**config.mk**
```make
export PLATFORM = ihp-sg13g2
export DESIGN_NAME = execute_multicycle
export DESIGN_NICKNAME = d
export VERILOG_FILES = /design/src/rtl/execute_multicycle.sv
export SDC_FILE = /design/constraint.sdc
export NUM_CORES = 1
export LEC_CHECK = 0
export BUFFER_PORTS_ARGS = -buffer_cell sg13g2_buf_4
export CAP_MARGIN = 20
export CORE_AREA = 18 18 199 202
export DETAILED_ROUTE_END_ITERATION = 8
export DIE_AREA = 0 0 217 220
export PLACE_DENSITY = 0.69
export SLEW_MARGIN = 20
export SYNTH_ARGS = -nofsm -noshare
export SYNTH_HDL_FRONTEND = slang
export SYNTH_SLANG_ARGS = --single-unit
```
**constraint.sdc**
```tcl
create_clock -name clk -period 3.75 [get_ports clk]
set_input_delay 0.1875 -clock clk [delete_from_list [all_inputs] [get_ports clk]]
set_output_delay 0.1875 -clock clk [all_outputs]
set_load 0.005 [all_outputs]
```
**src/rtl/execute_multicycle.sv**
```systemverilog
`default_nettype none
// ============================================================================
// Module  : execute_multicycle
// Purpose : Execute stage with forwarding, ALU, NZCV flags, conditional gating
//           and an optional iterative multiplier (enable with EXECUTE_MUL_EN).
// Revision: 1.0
// ============================================================================
module execute_multicycle #(
   parameter int WIDTH = 24
) (
   input  logic             clk,
   input  logic             rst,
   input  logic             valid_e,
   input  logic             flush_e,
   input  logic [2:0]       alu_control_e,
   input  logic             alu_src_e,
   input  logic             mov_src_e,
   input  logic             flag_write_e,
   input  logic             pc_src_e,
   input  logic             reg_write_e,
   input  logic             mem_write_e,
   input  logic             no_write_e,
   input  logic             branch_e,
   input  logic [2:0]       cond_e,
   input  logic [WIDTH-1:0] rd1_e,
   input  logic [WIDTH-1:0] rd2_e,
   input  logic [WIDTH-1:0] ext_e,
   input  logic [WIDTH-1:0] result_w,
   input  logic [WIDTH-1:0] alu_result_m,
   input  logic [1:0]       forward_ae,
   input  logic [1:0]       forward_be,
   output logic [WIDTH-1:0] alu_result_e,
   output logic [WIDTH-1:0] write_data_e,
   output logic             pc_src_m,
   output logic             reg_write_m,
   output logic             mem_write_m,
   output logic             branch_taken_e,
   output logic [3:0]       flags_q,
   output logic             stall_e
);

   localparam logic [2:0] c_OP_SUB  = 3'b001;
   localparam logic [2:0] c_OP_AND  = 3'b010;
   localparam logic [2:0] c_OP_OR   = 3'b011;
   localparam logic [2:0] c_OP_MUL  = 3'b100;
   localparam logic [2:0] c_OP_PASS = 3'b101;
   localparam logic [WIDTH-1:0] c_ZERO = '0;

   logic [WIDTH-1:0] w_fwd_a;
   logic [WIDTH-1:0] w_fwd_b;
   logic [WIDTH-1:0] w_a;
   logic [WIDTH-1:0] w_b;
   logic [WIDTH-1:0] w_b_eff;
   logic [WIDTH:0]   w_sum;
   logic [WIDTH-1:0] w_result;
   logic [WIDTH-1:0] w_mul_result;
   logic             w_cin;
   logic             w_c;
   logic             w_v;
   logic [3:0]       w_flags_new;
   logic             w_condex;
   logic             w_go;
   logic             w_stall;
   logic [3:0]       r_flags;

   always_comb begin
      case (forward_ae)
         2'b00:   w_fwd_a = rd1_e;
         2'b01:   w_fwd_a = result_w;
         2'b10:   w_fwd_a = alu_result_m;
         default: w_fwd_a = c_ZERO;
      endcase
      case (forward_be)
         2'b00:   w_fwd_b = rd2_e;
         2'b01:   w_fwd_b = result_w;
         2'b10:   w_fwd_b = alu_result_m;
         default: w_fwd_b = c_ZERO;
      endcase
   end

   assign w_a     = mov_src_e ? c_ZERO : w_fwd_a;
   assign w_b     = alu_src_e ? ext_e : w_fwd_b;
   assign w_cin   = (alu_control_e == c_OP_SUB);
   assign w_b_eff = w_cin ? ~w_b : w_b;
   assign w_sum   = {1'b0, w_a} + {1'b0, w_b_eff} + {{WIDTH{1'b0}}, w_cin};

   // Undefined opcodes fall into the default arm and behave as add.
   always_comb begin
      w_result = w_sum[WIDTH-1:0];
      w_c      = 1'b0;
      w_v      = 1'b0;
      case (alu_control_e)
         c_OP_AND:  w_result = w_a & w_b;
         c_OP_OR:   w_result = w_a | w_b;
         c_OP_MUL:  w_result = w_mul_result;
         c_OP_PASS: w_result = w_b;
         default: begin
            w_c = w_sum[WIDTH];
            w_v = (w_a[WIDTH-1] == w_b_eff[WIDTH-1]) && (w_sum[WIDTH-1] != w_a[WIDTH-1]);
         end
      endcase
   end

   assign w_flags_new = {w_result[WIDTH-1], (w_result == c_ZERO), w_c, w_v};

   always_comb begin
      case (cond_e)
         3'b000:  w_condex = 1'b1;
         3'b001:  w_condex = r_flags[2];
         3'b010:  w_condex = !r_flags[2];
         3'b011:  w_condex = (r_flags[3] == r_flags[0]);
         3'b100:  w_condex = (r_flags[3] != r_flags[0]);
         3'b101:  w_condex = !r_flags[2] && (r_flags[3] == r_flags[0]);
         3'b110:  w_condex = r_flags[2] || (r_flags[3] != r_flags[0]);
         default: w_condex = 1'b0;
      endcase
   end

   assign w_go = valid_e && w_condex && !flush_e && !w_stall;

   always_ff @(posedge clk or posedge rst) begin
      if (rst) begin
         r_flags <= 4'b0000;
      end else if (w_go && flag_write_e) begin
         r_flags <= w_flags_new;
      end
   end

`ifdef EXECUTE_MUL_EN
   localparam int CW = $clog2(WIDTH + 1);

   typedef enum logic [1:0] {
      S_IDLE = 2'd0,
      S_BUSY = 2'd1,
      S_DONE = 2'd2
   } state_t;

   state_t           r_state;
   logic [WIDTH-1:0] r_mcand;
   logic [WIDTH-1:0] r_mplier;
   logic [WIDTH-1:0] r_acc;
   logic [CW-1:0]    r_count;
   logic             w_accept;

   assign w_accept = valid_e && (alu_control_e == c_OP_MUL) && !flush_e;

   // Operands are latched at accept so forwarding sources may change under a stall.
   always_ff @(posedge clk or posedge rst) begin
      if (rst) begin
         r_state  <= S_IDLE;
         r_mcand  <= c_ZERO;
         r_mplier <= c_ZERO;
         r_acc    <= c_ZERO;
         r_count  <= '0;
      end else if (flush_e) begin
         r_state <= S_IDLE;
      end else begin
         case (r_state)
            S_IDLE: begin
               if (w_accept) begin
                  r_mcand  <= w_a;
                  r_mplier <= w_b;
                  r_acc    <= c_ZERO;
                  r_count  <= '0;
                  r_state  <= S_BUSY;
               end
            end
            S_BUSY: begin
               if (r_mplier[0]) begin
                  r_acc <= r_acc + r_mcand;
               end
               r_mcand  <= r_mcand << 1;
               r_mplier <= r_mplier >> 1;
               r_count  <= r_count + CW'(1);
               if (r_count == CW'(WIDTH - 1)) begin
                  r_state <= S_DONE;
               end
            end
            S_DONE:  r_state <= S_IDLE;
            default: r_state <= S_IDLE;
         endcase
      end
   end

   assign w_stall      = ((r_state == S_IDLE) && w_accept) || (r_state == S_BUSY);
   assign w_mul_result = r_acc;
`else
   assign w_stall      = 1'b0;
   assign w_mul_result = c_ZERO;
`endif

   assign alu_result_e   = w_result;
   assign write_data_e   = w_fwd_b;
   assign pc_src_m       = pc_src_e && w_go;
   assign reg_write_m    = reg_write_e && !no_write_e && w_go;
   assign mem_write_m    = mem_write_e && w_go;
   assign branch_taken_e = branch_e && w_go;
   assign flags_q        = r_flags;
   assign stall_e        = w_stall;

endmodule
`default_nettype wire

```
==> results of run 1 <==
==> per-layer routing <==
layer,vias to the layer above,global-route usage,share of wire
Metal5,-,0,0.0025
Metal1,5055,-,-
Metal4,10,0.007188,0.084
Metal2,4725,0.2964,0.46
Metal3,529,0.1924,0.45
==> through the flow <==
| step | std cells | power (uW) | hold WS, ns |
|---|---|---|---|
| floorplan | 1265 | 644.3 | 0.2702 |
| global placement | 1504 | 985.8 | 0.2830 |
| detailed placement | 1504 | 999.6 | 0.2832 |
| CTS | 1507 | 1078 | 0.2892 |
| global route | 1533 | 1192 | 0.3053 |
| finish | 1533 | 1109 | 0.2939 |
==> final cells by class <==
class / instances / area (um2) / area share
sequential: 4 / 196.0 / 0.01205
inverter: 33 / 183.3 / 0.01127
multi-input combinational: 1077 / 11220 / 0.6899
clock buffer: 3 / 70.76 / 0.004352
timing repair buffer: 415 / 4585 / 0.2820
tie: 1 / 7.258 / 0.0004464
==> Yosys cell counts (all sizes together) (12+ instances only) <==
| master | number | share of area |
|---|---|---|
| a21o | 31 | 0.031 |
| a21oi | 91 | 0.066 |
| a221oi | 49 | 0.055 |
| a22oi | 57 | 0.048 |
| and2 | 39 | 0.028 |
| buf | 150 | 0.099 |
| inv | 33 | 0.014 |
| mux2 | 80 | 0.11 |
| nand2 | 134 | 0.076 |
| nand2b | 29 | 0.021 |
| nand3 | 52 | 0.037 |
| nand4 | 32 | 0.027 |
| nor2 | 129 | 0.074 |
| nor2b | 47 | 0.033 |
| nor3 | 30 | 0.021 |
| nor4 | 26 | 0.025 |
| o21ai | 135 | 0.095 |
| or2 | 31 | 0.022 |
| or4 | 12 | 0.014 |
| xnor2 | 35 | 0.040 |
==> what timing repair did <==
action	in CTS	in global routing
setup endpoints to repair	0	5
hold buffers	0	0
hold endpoints to repair	0	0
setup buffers	0	26
resized for setup	0	24
==> worst paths after layout <==
path,end,cells past startpoint,startpoint
setup / recovery,alu_result_e[23],22,forward_be[0]
hold / removal,flags_q[0],3,flag_write_e
setup reg to reg,flags_q[2],15,flags_q[0]
hold reg to reg,flags_q[1],2,flags_q[1]
max in group asynchronous,flags_q[0],2,rst
min in group asynchronous,flags_q[1],2,rst
==> worst min-delay path: stages <==
cell and delay [ns]:
sg13g2_buf_4 0.06, sg13g2_nand3_1 0.06, sg13g2_o21ai_1 0.06
==> cells by family (layout without fill, tap and decap cells) <==
logic type	after synthesis	count (layout)
flops	4	4
compound gates	363	363
other cells	1	1
buf+inv	183	451
mux	83	83
xor+xnor	37	37
simple gates	594	594
==> power breakdown <==
group / internal, uW / switching, uW
Clock: 58.5 / 15.7
Sequential: 70.7 / 4.71
Combinational: 448 / 510
Total: 577 / 531
==> results.tsv, run 1 <==
metric	value	unit
drt_wl_total	45160	um
post_synth_xor_area_fraction	0.04185	
max_slew_margin	0.7836	
antenna_found_initial	0	
tritoncts_clock_tree	built	
dpl-instance-area	15890	um2
grt_first_pass_wirelength	67960	um
synth_seq_area_share	0.01527	
detailedRoute.firstIterationViolations	824	
worst-endpoint-required	3.56	ns
tightest_slew	0.5425	ns
cellLeakagePower	1.112	uW
power.density_cell_area	68.19	nW/um2
drv_cap	0	
finalWorstSetupSlack	0.1840	ns
wire_length_on_metal2	20960	um
setup_viol_count_final	0	
slowest_delay	0.28	ns
globalRouteOverflowTotal	0	
synth_simple_gate_area_frac	0.4109	
placement.setup.worst_slack	0.009711	ns
core_area	32750	um2
tapCellCount	0	
gp_congestion	0.6092	
metal4WireLength	3791	um
clkLatencyLatePin	0.12	ns
outcome	finished clean	
die_height	220	um
detail_route.vias_per_cell	6.731	
slew_violations	0	
worst_path_dominant_cell_family	simple AND/OR/NAND/NOR gates	
timing.clock.skew	0.001352	ns
cts_buffers	3	
r2r_slack	1.01	ns
worst-setup-path-type	in2out	
layout.cell_area.non_filler	16260	um2
drc_errors	0	
chipWidth	217	um
gr-usage-all-layers	0.1207	
cts_root_buffer	sg13g2_buf_8	
syn-cell-area	12840	um2
clock-sinks	4	
synth_compound_gate_area_share	0.2962	
overall_die_area	47740	um2
flip_flop_count_of_the_largest_register_all_copies_and_words_added	4	
synth.avg_cell_area	10.15	um2
port_buffers	197	
ys_types	37	
mostFrequentLayoutCells	sg13g2_buf_4 (203), sg13g2_buf_1 (181), sg13g2_o21ai_1 (135)	
path_cells	buf_4 -> buf_1 -> mux2_1 -> mux2_1 -> o21ai_1 -> buf_1 -> nand2_1 -> nand3_1 -> nand2_1 -> and2_1 -> a21oi_2 -> and4_2 -> nor4_1 -> nor4_2 -> nand4_1 -> buf_8 -> o21ai_1 -> nand2_2 -> mux2_1 -> nor4_2 -> or3_2 -> buf_4	
grt_pass1_vias	9758	
critical_path.max_fanout	8	
synth.area.mux_share	0.1220	
insertedDiodeCount	0	
synth_comb_area_leader	simple AND/OR/NAND/NOR gates	
hpwl	38280	um
timing.hold.worst.class	in2reg	
clk_path_buf_depth	2	
wl_per_cell	29.46	um
finalHoldViolations	0	
ctsHtreeMaxLevel	1	
final.period_utilization	0.9509	
start_util	0.3920	
metal3WireLength	20300	um
critical_path.startpoint_type	input pin	
fin_util	0.4965	
n_fill_cell	2090	
top_level_ports	199	
grt_start_max_net_pins	9	
post_synth_net_total	1407	
post_synth_inst_count	1265	
design.final.nets	1677	
num_rows	48	
drive_gt1_frac	0.1709	
period_needed	3.566	ns
ys_seq_elements	4	
firstDrtPassIters	5	
fanout_violations	0	
critical_path.slowest_cell	sg13g2_o21ai_1	
postSynth.topFlopCell	sg13g2_dfrbpq_1	
ir_drop	1.661	mV
cts.reportedPaths.clkPinSlew	0.02	ns
crit_path_frequent_cell	sg13g2_mux2_1	
area_grow_syn2layout	26.67	%
layout_commonest_cell	sg13g2_buf_4	
critical_path_buf_inv_count	5	
cp.arrival	3.38	ns
yosysWarningCount	1	
antenna_left	0	
detailroute.via_count	10320	
fmaxAchievable	280.4	MHz
worst_setup_path_end_kind	primary output	
timing.setup.tns	0	ns
Note: power is estimated with default switching activity, not from simulation.
==> run 2, diff against run 1 <==
--- a/config.mk
+++ b/config.mk
@@ -5,12 +5,14 @@
 export SDC_FILE = /design/constraint.sdc
 export NUM_CORES = 1
 export LEC_CHECK = 0
+export ABC_AREA = 1
 export BUFFER_PORTS_ARGS = -buffer_cell sg13g2_buf_4
 export CAP_MARGIN = 20
-export CORE_AREA = 18 18 199 202
+export CORE_AREA = 18 18 142 145
+export CTS_BUF_LIST = sg13g2_buf_4
 export DETAILED_ROUTE_END_ITERATION = 8
-export DIE_AREA = 0 0 217 220
-export PLACE_DENSITY = 0.69
+export DIE_AREA = 0 0 160 163
+export PLACE_DENSITY = 0.7
 export SLEW_MARGIN = 20
 export SYNTH_ARGS = -nofsm -noshare
 export SYNTH_HDL_FRONTEND = slang
==> results.tsv, run 2 <==
metric	value	unit	change
cp.arrival	3.12	ns	was 3.38 ns
detail_route.vias_per_cell	5.690		was 6.731
ys_types	29		was 37
top_signal_layer_used	Metal5		unchanged
synth_top_cells_by_count	sg13g2_nand2_1 (192), sg13g2_o21ai_1 (106), sg13g2_inv_1 (61)		was sg13g2_o21ai_1 (135), sg13g2_nand2_1 (133), sg13g2_nor2_1 (126)
critical_path.startpoint_type	input pin		unchanged
worst-endpoint-required	3.56	ns	about the same
startpoint	alu_control_e[0]		was forward_be[0]
max_slew_margin	0.8612		was 0.7836
r2r-end	flags_q[2]		unchanged
post_synth_xor_area_fraction	0.06807		was 0.04185
setup_viol_count_final	0		unchanged
placedCellCount	888		was 1,504
yosys.cell_count.top_type	sg13g2_nand2_1		was sg13g2_o21ai_1
antenna_left	0		unchanged
detailedRoute.firstIterationViolations	312		was 824
core_area	15390	um2	was 32,750 um2
detailroute.via_count	5070		was 10,320
period_needed	3.311	ns	was 3.566 ns
tritoncts_clock_tree	built		unchanged
r2r_slack	1.26	ns	was 1.01 ns
port_buffers	197		unchanged
fmaxAchievable	302.1	MHz	was 280.4 MHz
timing.hold.worst.class	reg2reg		was in2reg
start_util	0.3880		was 0.3920
netlist.top_cell.by_area	sg13g2_nand2_1		was sg13g2_mux2_1
synth_largest_type_area_fraction	0.2334		was 0.1131
clkLatencyLatePin	0.15	ns	was 0.12 ns
design.final.nets	1035		was 1,677
hold_buffers	0		unchanged
slowest_delay	0.21	ns	was 0.28 ns
synth.area.mux_share	0.006078		was 0.1220
drv_cap	0		unchanged
critical_path.max_fanout	6		was 8
ir_drop	1.460	mV	was 1.661 mV
post_synth_main_area_contributors	sg13g2_nand2_1 (23%), sg13g2_o21ai_1 (16%), sg13g2_nand3_1 (8.7%), sg13g2_xnor2_1 (6.6%), sg13g2_nor2_1 (5.8%)		was sg13g2_mux2_1 (11%), sg13g2_o21ai_1 (9.5%), sg13g2_nand2_1 (7.5%), sg13g2_nor2_1 (7.1%), sg13g2_a21oi_1 (6.1%)
power.density_cell_area	71.00	nW/um2	was 68.19 nW/um2
n_fill_cell	999		was 2,090
finalHoldViolations	0		unchanged
timing.clock.skew	0.001338	ns	was 0.001352 ns
grt_setup_unrepaired	false		
antenna_found_initial	0		unchanged
hold_path_startpoint	flags_q[1]		was flag_write_e
grt_first_pass_wirelength	34170	um	was 67,960 um
final_std_cells_w_o_fill	891		was 1,533
cts_root_buffer	sg13g2_buf_4		was sg13g2_buf_8
die_height	163	um	was 220 um
clk_path_buf_depth	2		unchanged
flip_flop_count_of_the_largest_register_all_copies_and_words_added	4		unchanged
post_cts_setup_driven_buffer_insertion_count	0		unchanged
yosysWarningCount	1		unchanged
critical_path.reg2reg.startpoint	flags_q[2]		was flags_q[0]
crit_path_frequent_cell	sg13g2_nand3_1		was sg13g2_mux2_1
top_level_ports	199		unchanged
cts_buffers	3		unchanged
mostFrequentLayoutCells	sg13g2_buf_4 (200), sg13g2_nand2_1 (192), sg13g2_o21ai_1 (106)		was sg13g2_buf_4 (203), sg13g2_buf_1 (181), sg13g2_o21ai_1 (135)
area_grow_syn2layout	49.26	%	was 26.67%
overall_die_area	26080	um2	was 47,740 um2
fin_util	0.5792		was 0.4965
outcome	finished clean		unchanged
synth_seq_area_share	0.03282		was 0.01527
hpwl	19810	um	was 38,280 um
timing.setup.tns	0	ns	unchanged
drt_wl_total	22200	um	was 45,160 um
chipWidth	160	um	was 217 um
dpl-instance-area	8862	um2	was 15,890 um2
synth_simple_gate_area_frac	0.5428		was 0.4109
critical_path.slowest_cell	sg13g2_buf_1		was sg13g2_o21ai_1
firstDrtPassIters	4		was 5
layout.cell_area.non_filler	8912	um2	was 16,260 um2
postSynth.topFlopCell	sg13g2_dfrbpq_1		unchanged
tightest_slew	0.3481	ns	was 0.5425 ns
slew_violations	0		unchanged
worst-setup-path-type	in2out		unchanged
drc_errors	0		unchanged
final-seq-area	196.0	um2	unchanged
ctsHtreeMaxLevel	1		unchanged
cellLeakagePower	0.4561	uW	was 1.112 uW
metal4WireLength	728	um	was 3791 um
wire_length_on_metal2	11590	um	was 20,960 um
whs_path_depth	2		was 3
post_synth_net_total	827		was 1,407
synth.avg_cell_area	8.717	um2	was 10.15 um2
syn-cell-area	5971	um2	was 12,840 um2
globalRouteOverflowTotal	0		unchanged
multiInputGateArea	5151	um2	was 11,220 um2
synth_comb_area_leader	simple AND/OR/NAND/NOR gates		unchanged
num_rows	33		was 48
fanout_violations	0		unchanged
post_synth_inst_count	685		was 1,265
worst_setup_path_end_kind	primary output		unchanged
grt_start_max_net_pins	9		unchanged
grt_pass1_vias	4981		was 9,758
tapCellCount	0		unchanged
layout_commonest_cell	sg13g2_buf_4		unchanged
cts.reportedPaths.clkPinSlew	0.03	ns	was 0.02 ns
gp_congestion	0.6006		was 0.6092
wl_per_cell	24.92	um	was 29.46 um
metal3WireLength	9826	um	was 20,300 um
ys_seq_elements	4		unchanged
gr-usage-all-layers	0.1122		was 0.1207
cts.repair.resized	0		unchanged
clock-sinks	4		unchanged
insertedDiodeCount	0		unchanged
total_power	632.8	uW	was 1109 uW
drive_gt1_frac	0.2637		was 0.1709
reg2regPathDepth	24		was 15
timing.hold.worst_endpoint	flags_q[1]		was flags_q[0]
final.period_utilization	0.8828		was 0.9509
synth_compound_gate_area_share	0.2445		was 0.2962
## run 2: cell types whose count changed after synthesis, moves of 32 or more
cell	change
sg13g2_a21oi_1	-63
sg13g2_buf_1	-75
sg13g2_and2_1	-32
sg13g2_a221oi_1	-47
sg13g2_mux2_1	-78
sg13g2_nand2_1	+59
sg13g2_a22oi_1	-33
sg13g2_nor2_1	-78
## run 2: stage by stage
| step | hold WS [ns] | worst slack [ns] |
|---|---|---|
| after floorplan | 0.2759 | 1.133 |
| after global placement | 0.2907 | 0.3938 |
| after detailed placement | 0.3010 | 0.2851 |
| after CTS | 0.2996 | 0.2850 |
| after global routing | 0.3182 | 0.1014 |
| final | 0.3016 | 0.4394 |
## run 2: final cells by class
cell class / count / share of cell area
sequential: 4 / 0.02199
inverter: 67 / 0.04255
multi-input combinational: 581 / 0.5780
timing repair buffer: 235 / 0.3518
tie: 1 / 0.0008143
clock buffer: 3 / 0.004886
## run 2: power by group
part | internal (uW) | switching [uW]
Combinational | 259 | 263
Sequential | 66.9 | 3.65
Clock | 29.0 | 11.2
## run 2: worst max-delay path by stage
stage                       end  cells past startpoint  slack, ns
6_report       alu_result_e[22]                     32       0.44
5_1_grt        alu_result_e[22]                     32       0.10
4_1_cts        alu_result_e[22]                     32       0.28
3_5_place_dp   alu_result_e[22]                     32       0.29
3_3_place_gp         flags_q[2]                     33       0.39
2_1_floorplan  alu_result_e[23]                     35       1.13
## run 2: metal layers
metal	GRT usage	up-vias
Metal1	-	2644
Metal5	0.001210	-
Metal2	0.2849	2291
Metal4	0.0001776	2
Metal3	0.1765	133
## run 2: logic make-up (layout without fill, tap and decap cells)
family / after synthesis / after routing
other: 1 / 1
AOI/OAI and AO/OA: 155 / 155
and+or+nand+nor: 396 / 396
muxes: 2 / 2
DFF: 4 / 4
buffers and inverters: 99 / 305
xor gates and xnor gates: 28 / 28
## run 2: critical path, delay by kind of cell
family                 cells  cell delay (ns)
buffers and inverters      4             0.40
AND/OR/NAND/NOR           25             2.20
AO/OA/AOI/OAI              3             0.35
==> run 3, diff against run 2 <==
--- a/config.mk
+++ b/config.mk
@@ -8,11 +8,11 @@
 export ABC_AREA = 1
 export BUFFER_PORTS_ARGS = -buffer_cell sg13g2_buf_4
 export CAP_MARGIN = 20
-export CORE_AREA = 18 18 142 145
+export CORE_AREA = 18 18 150 153
 export CTS_BUF_LIST = sg13g2_buf_4
 export DETAILED_ROUTE_END_ITERATION = 8
-export DIE_AREA = 0 0 160 163
-export PLACE_DENSITY = 0.7
+export DIE_AREA = 0 0 168 171
+export PLACE_DENSITY = 0.64
 export SLEW_MARGIN = 20
 export SYNTH_ARGS = -nofsm -noshare
 export SYNTH_HDL_FRONTEND = slang
==> results.tsv, run 3 (synthesis gave the netlist of run 2 again) <==
metric	value	unit	change
num_rows	35		was 33
setup_viol_count_final	0		unchanged
clkLatencyLatePin	0.15	ns	about the same
power.density_cell_area	71.00	nW/um2	about the same
busiest_layer	Metal2		unchanged
critical_path.max_fanout	6		unchanged
drc_errors	0		unchanged
final_std_cells_w_o_fill	892		was 891
worst_path_dominant_cell_family	simple AND/OR/NAND/NOR gates		unchanged
fmaxAchievable	301.3	MHz	was 302.1 MHz
area_grow_syn2layout	49.26	%	unchanged
period_needed	3.319	ns	was 3.311 ns
critical_path.startpoint_type	input pin		unchanged
fanout_violations	0		unchanged
worst-endpoint-required	3.56	ns	about the same
worst_setup_path_end_kind	primary output		unchanged
tapCellCount	0		unchanged
cp.arrival	3.13	ns	was 3.12 ns
fin_util	0.5122		was 0.5792
final.period_utilization	0.8851		was 0.8828
cts.repair.resized	0		unchanged
detailroute.via_count	4985		was 5,070
ctsHtreeMaxLevel	1		unchanged
slowest_delay	0.35	ns	was 0.21 ns
timing.setup.tns	0	ns	unchanged
gr-usage-metal4	0.0001627		was 0.0001776
gr-usage-all-layers	0.1037		was 0.1122
tritoncts_clock_tree	built		unchanged
outcome	finished clean		unchanged
total_power	632.8	uW	about the same
hold_buffers	0		unchanged
design.final.nets	1036		was 1,035
timing.clock.skew	0.001653	ns	was 0.001338 ns
die_height	171	um	was 163 um
start_util	0.3432		was 0.3880
cellLeakagePower	0.5843	uW	was 0.4561 uW
drt_wl_total	22430	um	was 22,200 um
clk_path_buf_depth	2		unchanged
flip_flop_count_of_the_largest_register_all_copies_and_words_added	4		unchanged
cts_buffers	3		unchanged
top_level_ports	199		unchanged
placedCellCount	889		was 888
core_area	17400	um2	was 15,390 um2
tightest_slew	0.4445	ns	was 0.3481 ns
firstDrtPassIters	4		unchanged
port_buffers	197		unchanged
insertedDiodeCount	0		unchanged
metal3_grt_util	0.1677		was 0.1765
ir_drop	5.034	mV	was 1.460 mV
chipWidth	168	um	was 160 um
cts.reportedPaths.clkPinSlew	0.03	ns	about the same
overall_die_area	28730	um2	was 26,080 um2
mostFrequentLayoutCells	sg13g2_buf_4 (200), sg13g2_nand2_1 (192), sg13g2_o21ai_1 (106)		unchanged
wl_per_cell	25.15	um	was 24.92 um
finalHoldViolations	0		unchanged
hold-worst-slack	0.2951	ns	was 0.3016 ns
slew_violations	0		unchanged
grt_start_max_net_pins	9		unchanged
detail_route.vias_per_cell	5.589		was 5.690
globalRouteOverflowTotal	0		unchanged
detailedRoute.firstIterationViolations	239		was 312
antenna_left	0		unchanged
crit_path_frequent_cell	sg13g2_nand3_1		unchanged
cts_root_buffer	sg13g2_buf_4		unchanged
drv_cap	0		unchanged
grt_setup_unrepaired	false		unchanged
drive_gt1_frac	0.2623		was 0.2637
grt_use_metal2	0.2587		was 0.2849
layout_commonest_cell	sg13g2_buf_4		unchanged
grt_pass1_vias	4978		was 4,981
post_cts_setup_driven_buffer_insertion_count	0		unchanged
timing.hold.worst.class	in2reg		was reg2reg
critical_path.slowest_cell	sg13g2_nor3_1		was sg13g2_buf_1
clock-sinks	4		unchanged
worst-setup-path-type	in2out		unchanged
antenna_found_initial	0		unchanged
hpwl	20050	um	was 19,810 um
max_slew_margin	0.8227		was 0.8612
grt_first_pass_wirelength	34450	um	was 34,170 um
critical_path_buf_inv_count	3		was 4
gp_congestion	0.5785		was 0.6006
==> run 3: cell type report <==
type,instances,area (um2)
Clock buffer,3,43.55
Sequential cell,4,196.0
Fill cell,1128,8488
Multi-Input combinational cell,581,5144
Timing Repair Buffer,236,3143
Tie cell,1,7.258
Inverter,67,379.2
==> run 3: worst register-to-register path: cells and delay by family, from the launching register on <==
family                 cells  stage delay [ns]
buffers and inverters      2             0.22
AOI/OAI and AO/OA          1             0.05
DFF                        1             0.20
and+or+nand+nor           21             1.98
==> run 3: per-layer routing <==
| layer | share of wire | up-vias | wire length, um |
|---|---|---|---|
| Metal3 | 0.46 | 113 | 10310 |
| Metal4 | 0.023 | 0 | 508 |
| Metal1 | - | 2641 | - |
| Metal5 | 0 | - | 0 |
| Metal2 | 0.52 | 2231 | 11610 |
==> run 3: stage by stage <==
step	cell area, um2	setup WS [ns]
2_1_floorplan	5971	1.133
3_3_place_gp	8869	0.4813
3_5_place_dp	8869	0.4318
4_1_cts	8912	0.4691
5_1_grt	8912	0.05592
6_report	8912	0.4310
==> run 3: final timing paths <==
check	slack, ns	cells after the start	startpoint	endpoint
hold / removal	0.30	4	flag_write_e	flags_q[3]
min in group asynchronous	0.32	2	rst	flags_q[1]
setup reg to reg	1.19	24	flags_q[2]	flags_q[2]
max in group asynchronous	3.41	2	rst	flags_q[2]
setup / recovery	0.43	31	alu_control_e[0]	alu_result_e[22]
hold reg to reg	0.30	2	flags_q[1]	flags_q[1]
==> run 3: power breakdown <==
group,internal (uW),switching [uW]
clock network,29.0,11.2
logic,259,263
registers,66.9,3.66
